## src/rtl/ad9228_fifo_drain.sv

```systemverilog
// ad9228_fifo_drain
// Round-robin drain of the AD9228 reader's per-channel sample FIFOs.
// Lives in the FIFO read-clock domain. It drives the reader's channel
// address mux and a one-hot read strobe. Each sample leaves as one 32-bit
// word on a valid/ready stream, tagged with the following fields:
//   [31:28] per-channel sequence count
//   [27:24] channel index
//   [23]    full flag
//   [11:0]  sample (zero-padded up to bit 15)
// Optional feature macro: AD9228_DRAIN_FULL_FLAG_EN.
//   Defined:   the selected FIFO's full flag is captured with each sample,
//              and overflow_seen becomes a sticky report of it.
//   Undefined: the full bit is always 0 and overflow_seen is tied low.
module ad9228_fifo_drain #(
    parameter int NUM_CHANNELS = 4,
    parameter int DATA_WIDTH   = 12,
    parameter int RD_LATENCY   = 1,
    parameter int BURST        = 4,
    localparam int AW = (NUM_CHANNELS > 1) ? $clog2(NUM_CHANNELS) : 1
) (
    input  logic                    clk,
    input  logic                    rst,
    input  logic                    drain_en,
    output logic [AW-1:0]           fifo_addr,
    output logic [NUM_CHANNELS-1:0] fifo_rd_en,
    input  logic                    fifo_not_empty,
    input  logic                    fifo_full,
    input  logic [DATA_WIDTH-1:0]   fifo_dout,
    output logic [31:0]             m_tdata,
    output logic                    m_tvalid,
    input  logic                    m_tready,
    output logic                    busy,
    output logic                    overflow_seen
);

    // Last WAIT count before the read data is valid (unused when RD_LATENCY=1).
    localparam int WAIT_LAST = (RD_LATENCY > 1) ? RD_LATENCY - 2 : 0;

    typedef enum logic [2:0] {
        S_IDLE,
        S_CHECK,
        S_READ,
        S_WAIT,
        S_OUT
    } state_t;

    state_t                  state_q;
    logic [AW-1:0]           addr_q;
    logic [NUM_CHANNELS-1:0] rd_en_q;
    logic [31:0]             tdata_q;
    logic                    tvalid_q;
    logic                    busy_q;
    logic [7:0]              burst_q;
    logic [1:0]              wait_q;
    logic [3:0]              seq_q [NUM_CHANNELS];
    logic                    out_entry;
    logic                    cap_full;

    // Strictly ascending channel order with wrap; a single channel never moves.
    function automatic logic [AW-1:0] next_addr(input logic [AW-1:0] a);
        if (NUM_CHANNELS == 1) return '0;
        if (a == AW'(NUM_CHANNELS - 1)) return '0;
        return a + 1'b1;
    endfunction

    function automatic logic [NUM_CHANNELS-1:0] onehot(input logic [AW-1:0] a);
        logic [NUM_CHANNELS-1:0] v;
        v = '0;
        for (int i = 0; i < NUM_CHANNELS; i++) begin
            if (a == AW'(i)) v[i] = 1'b1;
        end
        return v;
    endfunction

    function automatic logic [31:0] pack_word(input logic [3:0]            seq,
                                              input logic [AW-1:0]         ch,
                                              input logic                  full,
                                              input logic [DATA_WIDTH-1:0] s);
        logic [15:0] samp;
        samp = '0;
        samp[DATA_WIDTH-1:0] = s;
        return {seq, 4'(ch), full, 7'b0, samp};
    endfunction

    // The read data becomes valid on this edge, so the word is captured here.
    assign out_entry = ((state_q == S_READ) && (RD_LATENCY == 1)) ||
                       ((state_q == S_WAIT) && (wait_q == 2'(WAIT_LAST)));

`ifdef AD9228_DRAIN_FULL_FLAG_EN
    logic ovf_q;

    assign cap_full = fifo_full;

    // Sticky record of any sample that was read out of a full FIFO.
    always_ff @(posedge clk) begin
        if (rst) begin
            ovf_q <= 1'b0;
        end else if (out_entry && fifo_full) begin
            ovf_q <= 1'b1;
        end
    end

    assign overflow_seen = ovf_q;
`else
    logic unused_full;

    assign unused_full   = fifo_full;
    assign cap_full      = 1'b0;
    assign overflow_seen = 1'b0;
`endif

    // Drain FSM. The address only moves on transitions, so the reader's
    // combinational mux stays stable from CHECK through OUT.
    always_ff @(posedge clk) begin
        if (rst) begin
            state_q  <= S_IDLE;
            addr_q   <= '0;
            rd_en_q  <= '0;
            tdata_q  <= '0;
            tvalid_q <= 1'b0;
            busy_q   <= 1'b0;
            burst_q  <= '0;
            wait_q   <= '0;
            for (int i = 0; i < NUM_CHANNELS; i++) begin
                seq_q[i] <= '0;
            end
        end else begin
            unique case (state_q)
                S_IDLE: begin
                    if (drain_en) begin
                        state_q <= S_CHECK;
                        busy_q  <= 1'b1;
                    end
                end
                S_CHECK: begin
                    if (!drain_en) begin
                        state_q <= S_IDLE;
                        busy_q  <= 1'b0;
                    end else if (fifo_not_empty) begin
                        state_q <= S_READ;
                        rd_en_q <= onehot(addr_q);
                    end else begin
                        addr_q  <= next_addr(addr_q);
                        burst_q <= '0;
                    end
                end
                S_READ: begin
                    rd_en_q <= '0;
                    wait_q  <= '0;
                    if (out_entry) begin
                        state_q  <= S_OUT;
                        tvalid_q <= 1'b1;
                        tdata_q  <= pack_word(seq_q[addr_q], addr_q, cap_full, fifo_dout);
                    end else begin
                        state_q <= S_WAIT;
                    end
                end
                S_WAIT: begin
                    if (out_entry) begin
                        state_q  <= S_OUT;
                        tvalid_q <= 1'b1;
                        tdata_q  <= pack_word(seq_q[addr_q], addr_q, cap_full, fifo_dout);
                    end else begin
                        wait_q <= wait_q + 2'd1;
                    end
                end
                S_OUT: begin
                    if (m_tready) begin
                        tvalid_q       <= 1'b0;
                        seq_q[addr_q]  <= seq_q[addr_q] + 4'd1;
                        if ((burst_q + 8'd1) == 8'(BURST)) begin
                            addr_q  <= next_addr(addr_q);
                            burst_q <= '0;
                        end else begin
                            burst_q <= burst_q + 8'd1;
                        end
                        if (drain_en) begin
                            state_q <= S_CHECK;
                        end else begin
                            state_q <= S_IDLE;
                            busy_q  <= 1'b0;
                        end
                    end
                end
                default: begin
                    state_q <= S_IDLE;
                    busy_q  <= 1'b0;
                end
            endcase
        end
    end

    assign fifo_addr  = addr_q;
    assign fifo_rd_en = rd_en_q;
    assign m_tdata    = tdata_q;
    assign m_tvalid   = tvalid_q;
    assign busy       = busy_q;

endmodule

```

## config.mk

```make
export PLATFORM = asap7
export DESIGN_NAME = ad9228_fifo_drain
export DESIGN_NICKNAME = d
export VERILOG_FILES = /design/src/rtl/ad9228_fifo_drain.sv
export SDC_FILE = /design/constraint.sdc
export NUM_CORES = 1
export LEC_CHECK = 0
export ABC_AREA = 1
export BUFFER_PORTS_ARGS = -buffer_cell BUFx2_ASAP7_75t_R
export CAP_MARGIN = 40
export CORE_MARGIN = 2.5
export CORE_UTILIZATION = 25
export CORNER = TC
export DETAILED_ROUTE_END_ITERATION = 16
export GPL_TIMING_DRIVEN = 0
export PLACE_DENSITY_LB_ADDON = 0.12
export SLEW_MARGIN = 30
export SYNTH_ARGS = -nofsm -noshare
export SYNTH_HDL_FRONTEND = slang
export SYNTH_SLANG_ARGS = --single-unit
export TNS_END_PERCENT = 100
```

## constraint.sdc

```tcl
# times in ps, capacitances in fF
create_clock -name clk -period 240 [get_ports clk]
set_clock_uncertainty 20 [all_clocks]
set_input_delay 12 -clock clk [delete_from_list [all_inputs] [get_ports clk]]
set_output_delay 12 -clock clk [all_outputs]
set_load 1 [all_outputs]
```

## asap7_excerpts/config.mk

```make
# Some lines of asap7/config.mk
# A value set with ?= is a default, which the design's own settings replace.
export DONT_USE_CELLS          = *x1p*_ASAP7* *xp*_ASAP7*
export DONT_USE_CELLS          += SDF* ICG*
export IO_PLACER_H             ?= M4
export IO_PLACER_V             ?= M5
export PLACE_DENSITY ?= 0.60
export MIN_ROUTING_LAYER       ?= M2
export MIN_CLK_ROUTING_LAYER   ?= M4
export MAX_ROUTING_LAYER       ?= M7
```

## asap7_excerpts/tech.lef

```lef
# Some lines of asap7/lef/asap7_tech_1x_201209.lef
LAYER M1
  TYPE ROUTING ;
  DIRECTION VERTICAL ;
  PITCH 0.036 ;
  WIDTH 0.018 ;
END M1
LAYER M2
  TYPE ROUTING ;
  DIRECTION HORIZONTAL ;
  WIDTH 0.018 ;
  PITCH 0.045 0.036 ;
END M2
LAYER M3
  TYPE ROUTING ;
  DIRECTION VERTICAL ;
  PITCH 0.036 ;
  WIDTH 0.018 ;
END M3
LAYER M4
  TYPE ROUTING ;
  DIRECTION HORIZONTAL ;
  PITCH 0.048 ;
  WIDTH 0.024 ;
END M4
LAYER M5
  TYPE ROUTING ;
  DIRECTION VERTICAL ;
  PITCH 0.048 ;
  WIDTH 0.024 ;
END M5
LAYER M6
  TYPE ROUTING ;
  DIRECTION HORIZONTAL ;
  PITCH 0.064 ;
  WIDTH 0.032 ;
END M6
LAYER M7
  TYPE ROUTING ;
  DIRECTION VERTICAL ;
  PITCH 0.064 ;
  WIDTH 0.032 ;
  TYPE ROUTING ;
  DIRECTION VERTICAL ;
END M7
# Some lines of asap7/lef/asap7sc7p5t_28_R_1x_220121a.lef
SITE asap7sc7p5t
  CLASS CORE ;
  SIZE 0.054 BY 0.270 ;
END asap7sc7p5t
```

## asap7_excerpts/setRC.tcl

```tcl
# Some lines of asap7/setRC.tcl
# kohm/um and fF/um, for estimates until the routed wires are extracted.
set_layer_rc -layer M2 -resistance 4.62311E-02 -capacitance 1.84542E-01
set_layer_rc -layer M3 -resistance 3.63251E-02 -capacitance 1.53955E-01
set_layer_rc -layer M4 -resistance 2.03083E-02 -capacitance 1.89434E-01
set_layer_rc -layer M5 -resistance 1.93005E-02 -capacitance 1.71593E-01
set_layer_rc -layer M6 -resistance 1.18619E-02 -capacitance 1.76146E-01
set_layer_rc -layer M7 -resistance 1.25311E-02 -capacitance 1.47030E-01
set_wire_rc -signal -resistance 3.23151E-02 -capacitance 1.73323E-01
set_wire_rc -clock -resistance 5.13971E-02 -capacitance 1.44549E-01
```

## asap7_excerpts/cells.lib

```liberty
/* Excerpt of the cell library that the flow read, with its values unchanged. Cells: for some kinds
   of gate, the type with the most total area after synthesis of run 1. It also covers part of the
   worst setup path after layout of run 1. Some of that path's arcs have their delay table, with
   only the index points near the path's slews and loads. Further tables are examples, with their
   first few index points only. Units and nominal conditions, the same in each file, are given once.
   Other cells, attributes and tables are omitted. */
/* asap7/lib/NLDM/asap7sc7p5t_AO_RVT_TT_nldm_211120.lib.gz */
library (asap7sc7p5t_AO_RVT_TT_nldm_211120) {
  delay_model : table_lookup;
  capacitive_load_unit (1,ff);
  leakage_power_unit : "1pW";
  time_unit : "1ps";
  voltage_unit : "1V";
  nom_temperature : 25;
  nom_voltage : 0.7;
  operating_conditions (PVT_0P7V_25C) {
    process : 1;
    temperature : 25;
    voltage : 0.7;
  }
  lu_table_template (delay_template_7x7_x1) {
    variable_1 : input_net_transition;
    variable_2 : total_output_net_capacitance;
  }
  cell (AO21x1_ASAP7_75t_R) {
    area : 0.08748;
    leakage_power () {
      value : 121.333;
    }
    pin (Y) {
      direction : output;
      function : "(A1 * A2) + (B)";
    }
    pin (A1) {
      direction : input;
      capacitance : 0.556025;
    }
    pin (A2) {
      direction : input;
      capacitance : 0.57002;
    }
    pin (B) {
      direction : input;
      capacitance : 0.570737;
    }
  }
  cell (AOI21x1_ASAP7_75t_R) {
    area : 0.11664;
    pin (Y) {
      direction : output;
      function : "(!A1 * !B) + (!A2 * !B)";
      timing () {
        related_pin : "A2";
        timing_sense : negative_unate;
        timing_type : combinational;
        cell_rise (delay_template_7x7_x1) {
          index_1 ("10, 20");
          index_2 ("0.36, 0.72, 1.44");
          values ( \
            "10.205, 11.6247, 14.4887", \
            "12.4691, 14.1163, 17.1697" \
          );
        }
      }
    }
    pin (A1) {
      direction : input;
      capacitance : 1.11252;
    }
    pin (A2) {
      direction : input;
      capacitance : 0.963289;
    }
    pin (B) {
      direction : input;
      capacitance : 1.13437;
    }
  }
}
/* asap7/lib/NLDM/asap7sc7p5t_INVBUF_RVT_TT_nldm_220122.lib.gz */
library (asap7sc7p5t_INVBUF_RVT_TT_nldm_211120) {
  lu_table_template (delay_template_7x7_x1) {
    variable_1 : input_net_transition;
    variable_2 : total_output_net_capacitance;
  }
  cell (BUFx6f_ASAP7_75t_R) {
    area : 0.1458;
    pin (Y) {
      direction : output;
      function : "A";
      timing () {
        related_pin : "A";
        timing_sense : positive_unate;
        timing_type : combinational;
        cell_rise (delay_template_7x7_x1) {
          index_1 ("20, 40, 80");
          index_2 ("5.76, 11.52");
          values ( \
            "22.1322, 26.3731", \
            "27.1907, 31.4782", \
            "34.1041, 38.4662" \
          );
        }
      }
    }
    pin (A) {
      direction : input;
      capacitance : 1.20287;
    }
  }
  cell (INVx1_ASAP7_75t_R) {
    area : 0.04374;
    leakage_power () {
      value : 51.1588;
    }
    pin (Y) {
      direction : output;
      function : "!A";
    }
    pin (A) {
      direction : input;
      capacitance : 0.619928;
    }
  }
  cell (INVx2_ASAP7_75t_R) {
    area : 0.05832;
    pin (Y) {
      direction : output;
      function : "!A";
      timing () {
        related_pin : "A";
        timing_sense : negative_unate;
        timing_type : combinational;
        cell_rise (delay_template_7x7_x1) {
          index_1 ("20, 40, 80");
          index_2 ("1.44, 2.88");
          values ( \
            "11.0707, 14.8192", \
            "14.8689, 20.0835", \
            "20.0249, 27.2426" \
          );
        }
      }
    }
    pin (A) {
      direction : input;
      capacitance : 1.19281;
    }
  }
}
/* asap7/lib/NLDM/asap7sc7p5t_OA_RVT_TT_nldm_211120.lib.gz */
library (asap7sc7p5t_OA_RVT_TT_nldm_211120) {
  cell (OA21x2_ASAP7_75t_R) {
    area : 0.10206;
    leakage_power () {
      value : 177.822;
    }
    pin (Y) {
      direction : output;
      function : "(A1 * B) + (A2 * B)";
    }
    pin (A1) {
      direction : input;
      capacitance : 0.554684;
    }
    pin (A2) {
      direction : input;
      capacitance : 0.584891;
    }
    pin (B) {
      direction : input;
      capacitance : 0.572654;
    }
  }
}
/* asap7/lib/NLDM/asap7sc7p5t_SEQ_RVT_TT_nldm_220123.lib */
library (asap7sc7p5t_SEQ_RVT_TT_nldm_220123) {
  lu_table_template (delay_template_7x7) {
    variable_1 : input_net_transition;
    variable_2 : total_output_net_capacitance;
  }
  power_lut_template (passive_power_template_7x1) {
    variable_1 : input_transition_time;
  }
  cell (DFFHQNx1_ASAP7_75t_R) {
    area : 0.2916;
    leakage_power () {
      value : 229.737;
    }
    pin (QN) {
      direction : output;
      function : "IQN";
    }
    pin (CLK) {
      direction : input;
      capacitance : 0.474736;
      internal_power () {
        when : "(!D * !QN)";
        fall_power (passive_power_template_7x1) {
          index_1 ("5, 10");
          values ( \
            "0.573837, 0.570405" \
          );
        }
      }
    }
    pin (D) {
      direction : input;
      capacitance : 0.558822;
    }
    ff (IQN,IQNN) {
      clocked_on : "CLK";
      next_state : "!D";
    }
  }
  cell (DFFHQNx2_ASAP7_75t_R) {
    area : 0.30618;
    pin (QN) {
      direction : output;
      function : "IQN";
      timing () {
        related_pin : "CLK";
        timing_sense : non_unate;
        timing_type : rising_edge;
        cell_fall (delay_template_7x7) {
          index_1 ("5, 10, 20");
          index_2 ("5.76, 11.52");
          values ( \
            "72.3888, 86.116", \
            "74.138, 87.8668", \
            "77.445, 91.1746" \
          );
        }
      }
    }
    pin (CLK) {
      direction : input;
      capacitance : 0.474859;
    }
    pin (D) {
      direction : input;
      capacitance : 0.559029;
    }
    ff (IQN,IQNN) {
      clocked_on : "CLK";
      next_state : "!D";
    }
  }
}
/* asap7/lib/NLDM/asap7sc7p5t_SIMPLE_RVT_TT_nldm_211120.lib.gz */
library (asap7sc7p5t_SIMPLE_RVT_TT_nldm_211120) {
  lu_table_template (delay_template_7x7_x1) {
    variable_1 : input_net_transition;
    variable_2 : total_output_net_capacitance;
  }
  cell (AND2x4_ASAP7_75t_R) {
    area : 0.1458;
    pin (Y) {
      direction : output;
      function : "(A * B)";
      timing () {
        related_pin : "B";
        timing_sense : positive_unate;
        timing_type : combinational;
        cell_fall (delay_template_7x7_x1) {
          index_1 ("5, 10, 20");
          index_2 ("2.88, 5.76");
          values ( \
            "18.3162, 21.3482", \
            "19.9531, 23.0185", \
            "23.5853, 26.6441" \
          );
        }
      }
    }
    pin (A) {
      direction : input;
      capacitance : 1.02282;
    }
    pin (B) {
      direction : input;
      capacitance : 0.986417;
    }
  }
  cell (NAND3x1_ASAP7_75t_R) {
    area : 0.16038;
    pin (Y) {
      direction : output;
      function : "(!A) + (!B) + (!C)";
      timing () {
        related_pin : "B";
        timing_sense : negative_unate;
        timing_type : combinational;
        cell_fall (delay_template_7x7_x1) {
          index_1 ("10, 20, 40");
          index_2 ("0.72, 1.44");
          values ( \
            "9.80145, 11.8788", \
            "11.6902, 14.0938", \
            "14.3025, 17.3081" \
          );
        }
      }
    }
    pin (A) {
      direction : input;
      capacitance : 1.29358;
    }
    pin (B) {
      direction : input;
      capacitance : 1.26033;
    }
    pin (C) {
      direction : input;
      capacitance : 1.208;
    }
  }
  cell (NOR2x2_ASAP7_75t_R) {
    area : 0.1458;
    pin (Y) {
      direction : output;
      function : "(!A * !B)";
      timing () {
        related_pin : "A";
        timing_sense : negative_unate;
        timing_type : combinational;
        cell_rise (delay_template_7x7_x1) {
          index_1 ("10, 20");
          index_2 ("5.76, 11.52");
          values ( \
            "19.5567, 30.8409", \
            "22.3175, 33.6461" \
          );
        }
      }
    }
    pin (A) {
      direction : input;
      capacitance : 1.93079;
    }
    pin (B) {
      direction : input;
      capacitance : 2.05083;
    }
  }
}
```

# --- After elaboration in Yosys (flattened, before gate mapping) ---
# Memories as Yosys holds them, arrays and structs flattened. A register that Yosys moved wholly into a read port is not among the register bits.
# Index checks and enable logic that the tools add are counted.
totals:
  inputBits: 18
  ramBits: 16
  wordCells: 107
  regBits: 39
  n_memories: 1
  output_inout_bits: 41
memory_table:
  columns: ["name", "words", "width", "read_ports", "rd_ports_with_merged_regs", "wr", "line_no", "text"]
  rows:
  - ["seq_q", 4, 4, 1, 1, 4, "55", "logic [3:0] seq_q [NUM_CHANNELS];"]
classes:
  mux: 56
  n_reduce_logical: 19
  eq_ne: 18
  n_addsub: 4
  n_bitwise: 1
ops:
  columns: ["cell", "count"]
  rows:
  - ["8-bit two-way mux", 4]
  - ["1-bit two-way mux", 25]
  - ["2-bit two-way mux", 11]
  - ["3-bit two-way mux", 6]
  - ["2-bit != test, second input constant", 8]
  - ["8-bit case mux with 2 select lines", 1]
  - ["3-bit case mux with 5 select lines", 1]
  - ["4-bit two-way mux", 3]
  - ["3-bit AND reduction", 3]
  - ["8-bit by 1-bit adder with 8-bit output, second input constant", 1]
  - ["8-bit by 3-bit == test with 1-bit output, second input constant", 1]
  - ["2-bit case mux with 2 select lines", 2]
  - ["4-bit case mux with 2 select lines", 1]
  - ["4-bit AND reduction", 2]
  - ["2-bit nonzero test", 4]
  - ["3-bit by 2-bit == test with 1-bit output, second input constant", 2]
  - ["5-bit AND reduction", 1]
  - ["2-bit by 1-bit adder with 2-bit output, second input constant", 2]
  - ["4-bit by 1-bit adder with 4-bit output, second input constant", 1]
  - ["2-bit == test, second input constant", 2]
  - ["2-bit logical NOT", 2]
  - ["1-bit case mux with 4 select lines", 1]
  - ["2-bit AND reduction", 2]
  - ["4-bit OR reduction", 1]
  - ["11 further kinds", 11]

# --- Logic depth before layout (Yosys ltp) ---
# Gate-level depths: netlist of run 1.
logic_depth:
  ltp_word: 12
  depth_mapped: 9

# --- Least setup slack after synthesis of run 1 ---
# Ideal clock, no wire load.
synth_timing:
  path_type: "register -> register"
  startpoint: "register state_q[0]"
  endpoint: "memory seq_q[0][1]"
  required_time_ps: 202.9
  path_stages_with_launch: 8
  synth_period_minus_slack_ps: 269.7
  path_slack_ps: -29.7
  arrival_time_ps: 232.6
  cell_sequence: "DFFHQNx1 > AND2x2 > AND3x1 > BUFx6f > AND3x1 > INVx1 > NOR2x1 > AO21x2"
synth_rtl:
  columns: ["element", "line_no", "text"]
  rows:
  - ["start: declaration", "47", "state_t state_q;"]
  - ["start signal: assignment", "116", "state_q <= S_IDLE;"]
  - ["start signal: assignment", "131", "state_q <= S_CHECK;"]
  - ["start signal: assignment", "137", "state_q <= S_IDLE;"]
  - ["end: declaration", "55", null]

# --- Final worst setup path of run 1 ---
layout_timing:
  startpoint: "register state_q[0]"
  endpoint: "register addr_q[1] (netlist: fifo_addr[1])"
layout_via:
  elab_chain_len: 3
  elab_cells_between_ends: 9
  classes_between: "eq/ne: 6; mux: 1; reduce/logical: 2"
layout_rtl:
  columns: ["element", "line_no", "text"]
  rows:
  - ["3-bit == test or 3-bit by 1-bit == test with 1-bit output (tied branches)", "128", "unique case (state_q)"]
  - ["2-bit != test (no line) or 2-bit nonzero test (tied branches)", null, null]
  - ["5-bit AND reduction (no line)", null, null]
  - ["end signal: assignment", "143", "addr_q <= next_addr(addr_q);"]
  - ["end signal: assignment", "172", "addr_q <= next_addr(addr_q);"]
  - ["end: declaration", "48", "logic [AW-1:0] addr_q;"]
# Parallel ways exist; a longest one is shown, timed or not.
# A chain may end at the register's enable or synchronous reset.

# --- The excerpt's cells in the synthesized netlist of run 1 ---
synth_cells_by_type:
  columns: ["lib_cell", "count", "area_um2"]
  rows:
  - ["DFFHQNx1", 57, 16.621]
  - ["OA21x2", 43, 4.389]
  - ["INVx1", 60, 2.624]
  - ["AO21x1", 24, 2.100]
  - ["AOI21x1", 13, 1.516]
  - ["NAND3x1", 4, 0.642]
  - ["BUFx6f", 2, 0.292]
  - ["INVx2", 4, 0.233]
  - ["NOR2x2", 1, 0.146]
  - ["types not in the excerpt (23)", 153, 14.886]
  - ["total", 361, 43.448]

# --- Cell delays on the worst setup path of the routed design of run 1 ---
# Extracted parasitics: loads include the wires, and delays are computed at the effective capacitance, not at the whole load.
layout_launch:
  path_type: "register -> register"
  launch_clk_at_ps: 61.9
layout_arcs:
  columns: ["lib_cell", "arc", "edge_in_out", "input_wire_delay_ps", "input_slew_ps", "load_cap_fF", "cell_delay_ps", "t_out_ps"]
  rows:
  - ["DFFHQNx2", "CLK -> QN", "rise -> fall", 0.0, 20.0, 5.90, 77.5, 139.4]
  - ["INVx2", "A -> Y", "fall -> rise", 0.7, 41.9, 1.65, 15.9, 156.0]
  - ["AND3x4", "A -> Y", "rise -> rise", 0.1, 17.9, 3.73, 30.1, 186.1]
  - ["NAND2x1", "B -> Y", "rise -> fall", 0.5, 17.1, 1.73, 13.1, 199.8]
  - ["AND2x4", "B -> Y", "fall -> fall", 0.1, 16.1, 3.31, 22.5, 222.4]
  - ["NOR2x2", "A -> Y", "fall -> rise", 0.2, 10.7, 6.73, 21.2, 243.9]
  - ["BUFx6f", "A -> Y", "rise -> rise", 1.1, 37.6, 6.21, 26.7, 271.7]
  - ["NAND3x1", "B -> Y", "rise -> fall", 0.7, 14.6, 1.00, 11.5, 283.9]
  - ["AOI21x1", "A2 -> Y", "fall -> rise", 0.0, 18.7, 1.28, 16.1, 300.1]
layout_path_end:
  arrival_time_ps: 300.2
  required_time_ps: 267.1
  path_slack_ps: -33.0

==> impl_metrics.py, run 1 <==
metrics = {
    "clock_tree": {
        "numCtsBuffers": 9,
        "cts_buffer_depth": 2,
        "h-tree-depth": 3,
        "clk_pin_slew_ps": 20,
        "cts-root-buf": "BUFx4",
        "cts_sinks": 57,
        "cts_tree": "built",
        "worstSkewPairLatency_ps": 62,
    },
    "pwr": {
        "power_density_mw_per_mm2": 10300,
        "net-switching-power_w": 0.000155,
        "power_frac_seq_pct": 47.7,
        "clock_power_share_pct": 36.3,
        "switching_share_pct": 25.3,
        "p_comb_share_pct": 16.0,
        "ir_worst_vdd_mv": 2.66,
        "p_leak_nw": 62.8,
        "p_int_w": 0.000458,
    },
    "grt": {
        "grtUsageTotal_pct": 4.11,
        "grt_pass1_wl_mm": 1.69,
        "grt_start_max_net_pins": 11,
        "grt_pass1_vias": 3213,
        "grt_overflow_total": 0,
    },
    "job": {
        "drv_cap": 0,
    },
    "placed_design": {
        "routabilityCongestion": 0.507,
        "hpwl_um": 796,
        "dp.cells": 512,
        "port_buffers": 41,
        "dp_slack_ps": -52.3,
    },
    "worst_hold_path": {
        "hold_class": "primary input to flop",
        "hold_start": "rst",
        "hold_path_end": "seq_q[3][2]",
        "min_path_cells": 6,
    },
    "critical_path": {
        "worstPathMaxFanout": 5,
        "start_kind": "flop",
        "r2r-start": "state_q[0]",
        "required_ps": 267,
        "end_kind": "flop",
        "path_class": "flop to flop",
        "arrival_ps": 300,
        "ff2ff_setup_slack_ps": -33,
        "worstReg2RegEnd": "fifo_addr[1]",
        "r2r_cells": 8,
    },
    "timing": {
        "finalSetupViolCount": 53,
        "tns_ps": -1073,
        "drv_slew": 0,
        "timing.final.crit_share_pct": 114,
        "maxSlewHeadroom_pct": 81.8,
        "max_freq_ghz": 3.66,
        "hold_viol": 0,
        "setup_ws_ps": -33.0,
        "worst_pin_slew_ps": 58.3,
        "layout_min_cycle_time_ps": 273,
        "rsz0062_at_grt": "true",
    },
    "detailed_routing": {
        "wl_mm": 1.08,
        "drtAntennaViolNets": 0,
        "vias": 3282,
        "drc": 0,
        "wl_per_cell_um": 1.79,
        "vias_per_cell": 5.44,
        "drt_iter0_markers": 49,
        "dr.pass1.iters": 3,
    },
    "die": {
        "die-area_um2": 331,
        "coreArea_um2": 170,
        "start_util_pct": 25.5,
        "die_x_um": 18.2,
        "die_h_um": 18.2,
        "num_io_pins": 59,
        "num_rows": 48,
    },
    "logic_synthesis": {
        "syn_inst": 361,
        "synth_area_um2": 43.4,
        "seq_area_frac_synth_pct": 38.3,
        "postSynthAreaPerCell_um2": 0.120,
        "yosys_register_bits": 57,
        "synth_cell_types": 32,
        "synth_area_leaders": "DFFHQNx1, OA21x2, INVx1",
        "synth_top_area_share_pct": 38.3,
        "synth_warnings": 1,
        "synth_area_leader_cell": "DFFHQNx1",
    },
    "run_status": {
        "failed_checks": "negative setup slack",
        "status": "finished with violations",
    },
    "final_layout": {
        "drive_above_1_share_pct": 51.9,
        "nets": 521,
        "area_delta_synth_final_pct": 37.2,
        "fin_cells": 603,
        "n_antenna_cell": 0,
    },
}
[power by group through the flow]
stage	Combinational (W)	Sequential, W	Clock [W]
after floorplan	0.0000587	0.000303	0
after global placement	0.0000755	0.000303	0
after detailed placement	0.0000753	0.000303	0
after CTS	0.0000961	0.000292	0.000227
after global routing	0.000104	0.000292	0.000236
final	0.0000983	0.000292	0.000222
[cells in the final DEF, fill, tap and decap left out, types with 4 or more instances in the layout]
master and n:
BUFx6f 15, AND3x1 13, NOR2x1 15, OR3x1 9, INVx1 51, BUFx4f 4
NAND2x1 17, INVx3 5, DFFHQNx1 55, NOR2x2 5, OA21x2 43, OAI22x1 5
BUFx3 20, BUFx2 111, TIELOx1 15, OAI21x1 16, AO21x1 23, AND3x4 4
BUFx4 9, AOI21x1 13, INVx2 9, NAND2x2 7, AND2x2 12
[registers in the layout (all words and copies together), names as in the netlist, named ones only]
register,count
burst_q,8
busy,1
fifo_addr,2
fifo_rd_en,4
m_tdata,18
m_tvalid,1
seq_q,16
state_q,3
wait_q,2
[per-stage QoR]
| stage | instance area [µm²] | utilization, % | hold slack (ps) | total power [W] |
|---|---|---|---|---|
| global route | 59.6 | 35.0 | 12.0 | 0.000632 |
| floorplan | 44.6 | - | 12.6 | 0.000361 |
| finish | 59.6 | 35.0 | 12.3 | 0.000613 |
| detailed placement | 50.3 | 29.6 | 33.0 | 0.000378 |
| global placement | 50.3 | 29.6 | 33.3 | 0.000379 |
| CTS | 58.6 | 34.4 | 11.3 | 0.000615 |
[how the worst max path moves through the flow]
stage	from	endpoint
after floorplan	flop	seq_q[2][3]
after global placement	state_q[2]	fifo_rd_en[2]
after detailed placement	state_q[2]	fifo_rd_en[2]
after CTS	flop	seq_q[3][3]
after global routing	state_q[0]	burst_q[6]
final	state_q[0]	fifo_addr[1]
[per-layer routing]
layer | wire length [µm] | GRT usage (%) | share of wire [%] | vias to the layer above
M3 | 502 | 8.05 | 47 | 125
M6 | 0 | 0 | 0 | 0
M4 | 81 | 2.28 | 7.5 | 38
M7 | 0 | 0 | 0 | -
M5 | 36 | 1.17 | 3.3 | 0
M1 | - | - | - | 1415
M2 | 458 | 8.51 | 42 | 1704
[cells by family after synthesis]
family / after synthesis / synth area share, %
flops: 57 / 38.3
buf+inv: 95 / 12.2
compound gates: 110 / 27.0
simple gates: 95 / 21.2
xor+xnor: 3 / 1.11
other cells: 1 / 0.101
[cells in the mapped netlist, drive strengths merged]
cell	number
NAND3	4
AO32	1
AND2	15
AO21	26
OAI22	5
AOI21	13
TIELO	1
NAND2	24
BUF	29
OR2	1
AOI22	1
AO22	3
OR3	9
AND3	19
OA21	43
NOR3	3
XNOR2	2
OAI21	16
INV	66
AOI211	1
DFFHQN	57
NOR2	20
OA211	1
XOR2	1
[cell type report]
type / instances / area (µm²)
repair buffers: 117 / 9.46
well taps: 96 / 2.80
tie cells: 15 / 0.656
multi-input cells: 208 / 22.6
fillers: 876 / 110
clock buffers: 14 / 1.59
plain buffers: 29 / 2.57
flip-flops and latches: 57 / 16.7
clock inverters: 1 / 0.0729
inverters: 66 / 3.24
[repair_timing]
action                                  in CTS  in global routing
pin swaps                                   25                 13
endpoints found under the setup margin      55                 56
gates resized for setup                     24                 15
setup buffers                               20                  5
hold buffers                                48                  0
hold endpoints to repair                    30                  0
cloned                                       2                  1
[worst max-delay path, stage by stage, from the launching register on]
cell and delay [ps]:
DFFHQNx2 77, INVx2 16, AND3x4 30, NAND2x1 13, AND2x4 23, NOR2x2 21, BUFx6f 27, NAND3x1 12
AOI21x1 16
(Power assumes the default switching activity.)
==> run 2: changes to the inputs <==
--- a/config.mk
+++ b/config.mk
@@ -6,14 +6,15 @@
 export NUM_CORES = 1
 export LEC_CHECK = 0
 export ABC_AREA = 1
-export BUFFER_PORTS_ARGS = -buffer_cell BUFx2_ASAP7_75t_R
 export CAP_MARGIN = 40
 export CORE_MARGIN = 2.5
-export CORE_UTILIZATION = 25
+export CORE_UTILIZATION = 30
 export CORNER = TC
 export DETAILED_ROUTE_END_ITERATION = 16
+export DONT_BUFFER_PORTS = 1
 export GPL_TIMING_DRIVEN = 0
 export PLACE_DENSITY_LB_ADDON = 0.12
+export RECOVER_POWER = 50
 export SLEW_MARGIN = 30
 export SYNTH_ARGS = -nofsm -noshare
 export SYNTH_HDL_FRONTEND = slang
==> run 2 against run 1 <==
Against the previous run: global-route usage rose by 0.50 points; register-to-register slack got worse by 5 ps; setup slack got worse by 5.3 ps; routed wire length fell by 0.93%; sequential cell count did not move; sequential share of layout area rose by 0.49 points; clock power rose by 14%; the flow still finishes with violations (negative setup slack); critical endpoint is now burst_q[7]; first-iteration DRC count rose by 43%.
==> impl_metrics.py, run 2 (synthesis results as in run 1) <==
metrics = {
    "detailed_routing": {
        "vias": 3288,
        "drtAntennaViolNets": 0,
        "drt_iter0_markers": 70,
        "wl_mm": 1.07,
        "vias_per_cell": 5.70,
        "routedLengthm2_um": 433,
        "drc": 0,
        "dr.pass1.iters": 4,
        "route.m4.wl_um": 97,
        "wl_per_cell_um": 1.85,
        "dr_wl_m3_um": 501,
    },
    "critical_path": {
        "start_kind": "flop",
        "end_kind": "flop",
        "worstPathMaxFanout": 7,
        "r2r-start": "state_q[0]",
        "cp-startpoint": "state_q[0]",
        "crit_buf_inv": 3,
        "required_ps": 270,
        "worst_path_max_delay_cell": "DFFHQNx2",
        "arrival_ps": 308,
        "cp_cell_sequence": "INVx2 -> AND3x4 -> INVx3 -> OAI21x1 -> NOR2x2 -> INVx4 -> AO21x1 -> AND2x2",
        "cp_top_family": "simple AND/OR/NAND/NOR gates",
        "critPathMaxStageDelay_ps": 74,
        "path_class": "flop to flop",
    },
    "clock_tree": {
        "clk_pin_slew_ps": 21,
        "cts_buffer_depth": 2,
        "cts_sinks": 57,
        "h-tree-depth": 3,
        "worstSkewPairLatency_ps": 62,
        "numCtsBuffers": 9,
        "cts_tree": "built",
        "cts-root-buf": "BUFx4",
    },
    "grt": {
        "grt_pass1_wl_mm": 1.67,
        "grt_util_m2_pct": 9.55,
        "grt_pass1_vias": 3212,
        "grt_use_m3_pct": 9.01,
        "grt_overflow_total": 0,
        "grtUsageTotal_pct": 4.61,
        "use_m4_pct": 2.46,
        "busiest_layer": "M2",
        "grt_start_max_net_pins": 11,
    },
    "timing": {
        "setup_ws_ps": -38.4,
        "whs_ps": 13.0,
        "maxSlewHeadroom_pct": 81.5,
        "max_freq_ghz": 3.59,
        "tns_ps": -1252,
        "drv_slew": 0,
        "layout_min_cycle_time_ps": 278,
        "timing.final.crit_share_pct": 116,
        "hold_viol": 0,
        "rsz0062_at_grt": "true",
        "worst_pin_slew_ps": 59.3,
        "finalSetupViolCount": 55,
    },
    "placed_design": {
        "port_buffers": 0,
        "hpwl_um": 752,
        "routabilityCongestion": 0.497,
        "dp_slack_ps": -48.2,
        "placed_area_um2": 47.1,
    },
    "pwr": {
        "p_comb_share_pct": 14.8,
        "p_leak_nw": 61.7,
        "switching_share_pct": 25.0,
        "p_int_w": 0.000480,
        "power_density_mw_per_mm2": 10900,
        "ir_worst_vdd_mv": 3.35,
        "net-switching-power_w": 0.000161,
        "clock_power_share_pct": 39.6,
        "power_frac_seq_pct": 45.6,
    },
    "final_layout": {
        "area_delta_synth_final_pct": 34.8,
        "drive_above_1_share_pct": 50.7,
        "finish.instance_area_um2": 58.6,
        "largest_register_ffs": 18,
        "final_cell_mix": "BUFx2, DFFHQNx1, INVx1, OA21x2, BUFx3",
        "n_antenna_cell": 0,
        "nets": 504,
        "final_common_cell": "BUFx2",
    },
    "die": {
        "num_rows": 43,
        "die_x_um": 17.0,
        "start_util_pct": 31.2,
        "die-area_um2": 290,
        "die_h_um": 17.0,
        "coreArea_um2": 139,
        "num_io_pins": 59,
    },
    "worst_hold_path": {
        "hold_start": "drain_en",
        "hold_class": "primary input to flop",
    },
    "job": {
        "drv_cap": 0,
    },
    "run_status": {
        "failed_checks": "negative setup slack",
        "status": "finished with violations",
    },
}
## run 2: cell type report
class	count	area, µm²
Buffer	29	2.57
Clock buffer	13	1.75
Clock inverter	3	0.219
Fill cell	710	80.6
Inverter	66	3.31
Multi-Input combinational cell	208	22.7
Sequential cell	57	16.7
Tap cell	86	2.51
Tie cell	15	0.656
Timing Repair Buffer	100	8.16
## run 2: layer usage
metal	share of wire (%)	vias up
M1	-	1383
M2	41	1753
M3	47	120
M4	9.1	32
M5	3.4	0
M6	0	0
M7	0	-
## run 2: worst paths after layout
path / endpoint / slack, ps / cells after the start
hold / removal: state_q[0] / 13 / 5
hold reg to reg: seq_q[3][1] / 33 / 1
setup reg to reg: burst_q[7] / -38 / 8
setup / recovery: burst_q[7] / -38 / 8
## run 2: metrics by stage
step,util (%),power [W],std cells
finish,42.1,0.000641,577
global route,42.1,0.000661,577
CTS,40.8,0.000641,565
detailed placement,33.8,0.000369,461
global placement,33.8,0.000369,461
floorplan,-,0.000361,375
## run 2: tightest hold or removal path: stages
cell and delay [ps]:
BUFx2 15, BUFx2 17, BUFx2 23, AO21x1 23, OA21x2 22
## run 2: power groups by stage
stage          sequential, W  combinational [W]  clock [W]
6_report            0.000292          0.0000950   0.000254
2_1_floorplan       0.000303          0.0000587          0
3_5_place_dp        0.000303          0.0000658          0
5_1_grt             0.000292           0.000101   0.000269
4_1_cts             0.000292          0.0000899   0.000259
3_3_place_gp        0.000303          0.0000658          0
## run 2: what timing repair did
action / CTS / global route
hold buffers: 63 / 0
endpoints found under the setup margin: 55 / 55
gates resized for setup: 27 / 13
hold endpoints to repair: 45 / 0
gates cloned: 3 / 0
setup buffers: 22 / 12
pin swaps: 24 / 16
==> run 3: changes to the inputs <==
--- a/config.mk
+++ b/config.mk
@@ -8,7 +8,7 @@
 export ABC_AREA = 1
 export CAP_MARGIN = 40
 export CORE_MARGIN = 2.5
-export CORE_UTILIZATION = 30
+export CORE_UTILIZATION = 45
 export CORNER = TC
 export DETAILED_ROUTE_END_ITERATION = 16
 export DONT_BUFFER_PORTS = 1
==> run 3 against run 2 <==
Against the previous run: the flow still finishes with violations (negative setup slack); hold slack worse by 9.4 ps; critical path depth stayed put; global-route usage is 0.85 points higher; sequential share of layout area is 0.47 points higher; via count is 0.36% higher; die area is 24% lower; utilization is 20 points higher; routed wire length is 7.3% lower; register-to-register slack hardly changed; design area is 1.6% lower; maximum frequency is 0.21% higher; non-clock buffer count is 7 lower; critical path type unchanged; critical endpoint is now fifo_addr[0].
==> impl_metrics.py, run 3 (synthesis results as in run 1) <==
metrics = {
    "critical_path": {
        "r2r_cells": 8,
        "path_class": "flop to flop",
        "required_ps": 266,
        "start_kind": "flop",
        "cp-startpoint": "state_q[2]",
        "arrival_ps": 304,
        "r2r-start": "state_q[2]",
        "ff2ff_setup_slack_ps": -38,
        "worstPathMaxFanout": 7,
        "end_kind": "flop",
        "worstReg2RegEnd": "fifo_addr[0]",
    },
    "worst_hold_path": {
        "hold_start": "fifo_not_empty",
        "hold_path_end": "state_q[1]",
        "min_path_cells": 6,
        "hold_class": "primary input to flop",
    },
    "grt": {
        "grt_start_max_net_pins": 11,
        "grt_overflow_total": 0,
        "grtUsageTotal_pct": 5.47,
        "grt_pass1_vias": 3245,
        "grt_pass1_wl_mm": 1.59,
    },
    "clock_tree": {
        "cts_buffer_depth": 2,
        "numCtsBuffers": 9,
        "cts-root-buf": "BUFx2",
        "cts_sinks": 57,
        "clk_pin_slew_ps": 31,
        "h-tree-depth": 3,
        "worstSkewPairLatency_ps": 61,
        "cts_tree": "built",
    },
    "die": {
        "num_rows": 35,
        "die-area_um2": 220,
        "die_h_um": 14.8,
        "num_io_pins": 59,
        "die_x_um": 14.8,
        "coreArea_um2": 92.4,
        "start_util_pct": 47.0,
    },
    "job": {
        "drv_cap": 0,
    },
    "final_layout": {
        "largest_register_ffs": 18,
        "final_common_cell": "BUFx2",
        "nets": 497,
        "area_delta_synth_final_pct": 32.6,
        "final_cell_mix": "BUFx2, DFFHQNx1, INVx1, OA21x2, AO21x1",
        "final-seq-area_um2": 16.7,
        "n_antenna_cell": 0,
        "drive_above_1_share_pct": 49.6,
        "fin_cells": 554,
        "fill_cells": 503,
        "multi_input_area_um2": 22.7,
    },
    "timing": {
        "drv_slew": 0,
        "maxSlewHeadroom_pct": 81.2,
        "hold_viol": 0,
        "whs_ps": 3.63,
        "max_freq_ghz": 3.60,
        "layout_min_cycle_time_ps": 278,
        "timing.final.crit_share_pct": 116,
        "setup_ws_ps": -37.8,
        "finalSetupViolCount": 54,
        "worst_pin_slew_ps": 60.3,
        "rsz0062_at_grt": "true",
    },
    "detailed_routing": {
        "dr.pass1.iters": 4,
        "vias_per_cell": 5.96,
        "drt_iter0_markers": 41,
        "drtAntennaViolNets": 0,
        "wl_um": 990,
        "drc": 0,
        "wl_per_cell_um": 1.79,
        "vias": 3300,
    },
    "pwr": {
        "p_leak_nw": 60.8,
        "power_density_mw_per_mm2": 10900,
        "ir_worst_vdd_mv": 4.39,
    },
    "run_status": {
        "failed_checks": "negative setup slack",
        "status": "finished with violations",
    },
    "placed_design": {
        "port_buffers": 0,
        "hpwl_um": 674,
        "dp.cells": 445,
        "routabilityCongestion": 0.534,
    },
}
-- run 3: cell count changes in the layout (fill, tap and decap cells not counted), moves of 2 or more --
cell / change
BUFx3: -11
BUFx4: -9
BUFx2: +8
INVx3: -5
INVx4: +5
BUFx4f: +3
INVx2: -3
NAND2x1: +3
NAND2x2: -3
BUFx6f: +2
INVx1: +2
-- run 3: how the worst max path moves through the flow --
stage / endpoint / slack [ps] / cells past startpoint
global placement: burst_q[6] / -46 / 8
global route: fifo_addr[0] / -47 / 8
finish: fifo_addr[0] / -38 / 8
floorplan: seq_q[2][3] / -27 / 8
detailed placement: burst_q[7] / -48 / 8
CTS: flop / -37 / 8
-- run 3: what timing repair did --
| item | 4_1_cts | 5_1_grt |
|---|---|---|
| endpoints found under the setup margin | 55 | 55 |
| pin swaps | 27 | 13 |
| setup buffers | 24 | 3 |
| resized for setup | 36 | 15 |
| endpoints found under the hold margin | 48 | 10 |
| gates cloned | 2 | 1 |
| hold buffers | 59 | 5 |
-- run 3: power by group --
group          switching [W]  internal (W)  leakage, nW  total (W)
Combinational      0.0000447     0.0000489         45.8  0.0000936
Clock               0.000110      0.000132         2.37   0.000241
Sequential        0.00000345      0.000287         12.6   0.000291
Total               0.000158      0.000468         60.8   0.000626
-- run 3: per-stage QoR --
stage	TNS, ps	utilization (%)	worst slack, ps	area [µm²]	total power [W]
after global routing	-1873	62.4	-47.1	57.6	0.000642
after floorplan	-550	-	-26.6	44.6	0.000361
after detailed placement	-1448	50.4	-47.8	46.6	0.000368
after global placement	-1453	50.4	-46.5	46.6	0.000368
final	-1454	62.4	-37.8	57.6	0.000626
after CTS	-1350	61.3	-37.4	56.6	0.000623
-- run 3: critical path, stage by stage (launching register included) --
cell      delay [ps]
DFFHQNx1          75
INVx2             19
AND3x4            33
NAND2x2           15
OAI21x1           18
NOR2x2            26
BUFx3             25
NAND3x1           14
AOI21x1           14
-- run 3: cell type report --
class                           instances  share of cell area (%)
Buffer                                 29                    4.40
Clock inverter                          2                   0.253
Inverter                               66                    5.85
Multi-Input combinational cell        208                    39.4
Clock buffer                           14                    3.01
Tie cell                               15                    1.14
Timing Repair Buffer                   93                    13.5
Tap cell                               70                    3.54
Sequential cell                        57                    28.9
-- run 3: layer usage --
metal  part of all wire [%]  wire length (µm)  global-route usage [%]
M7                        0                 0                       0
M3                       52               510                    11.7
M2                       37               367                    10.7
M6                        0                 0                       0
M4                      6.7                66                    2.05
M5                      4.5                45                    1.94
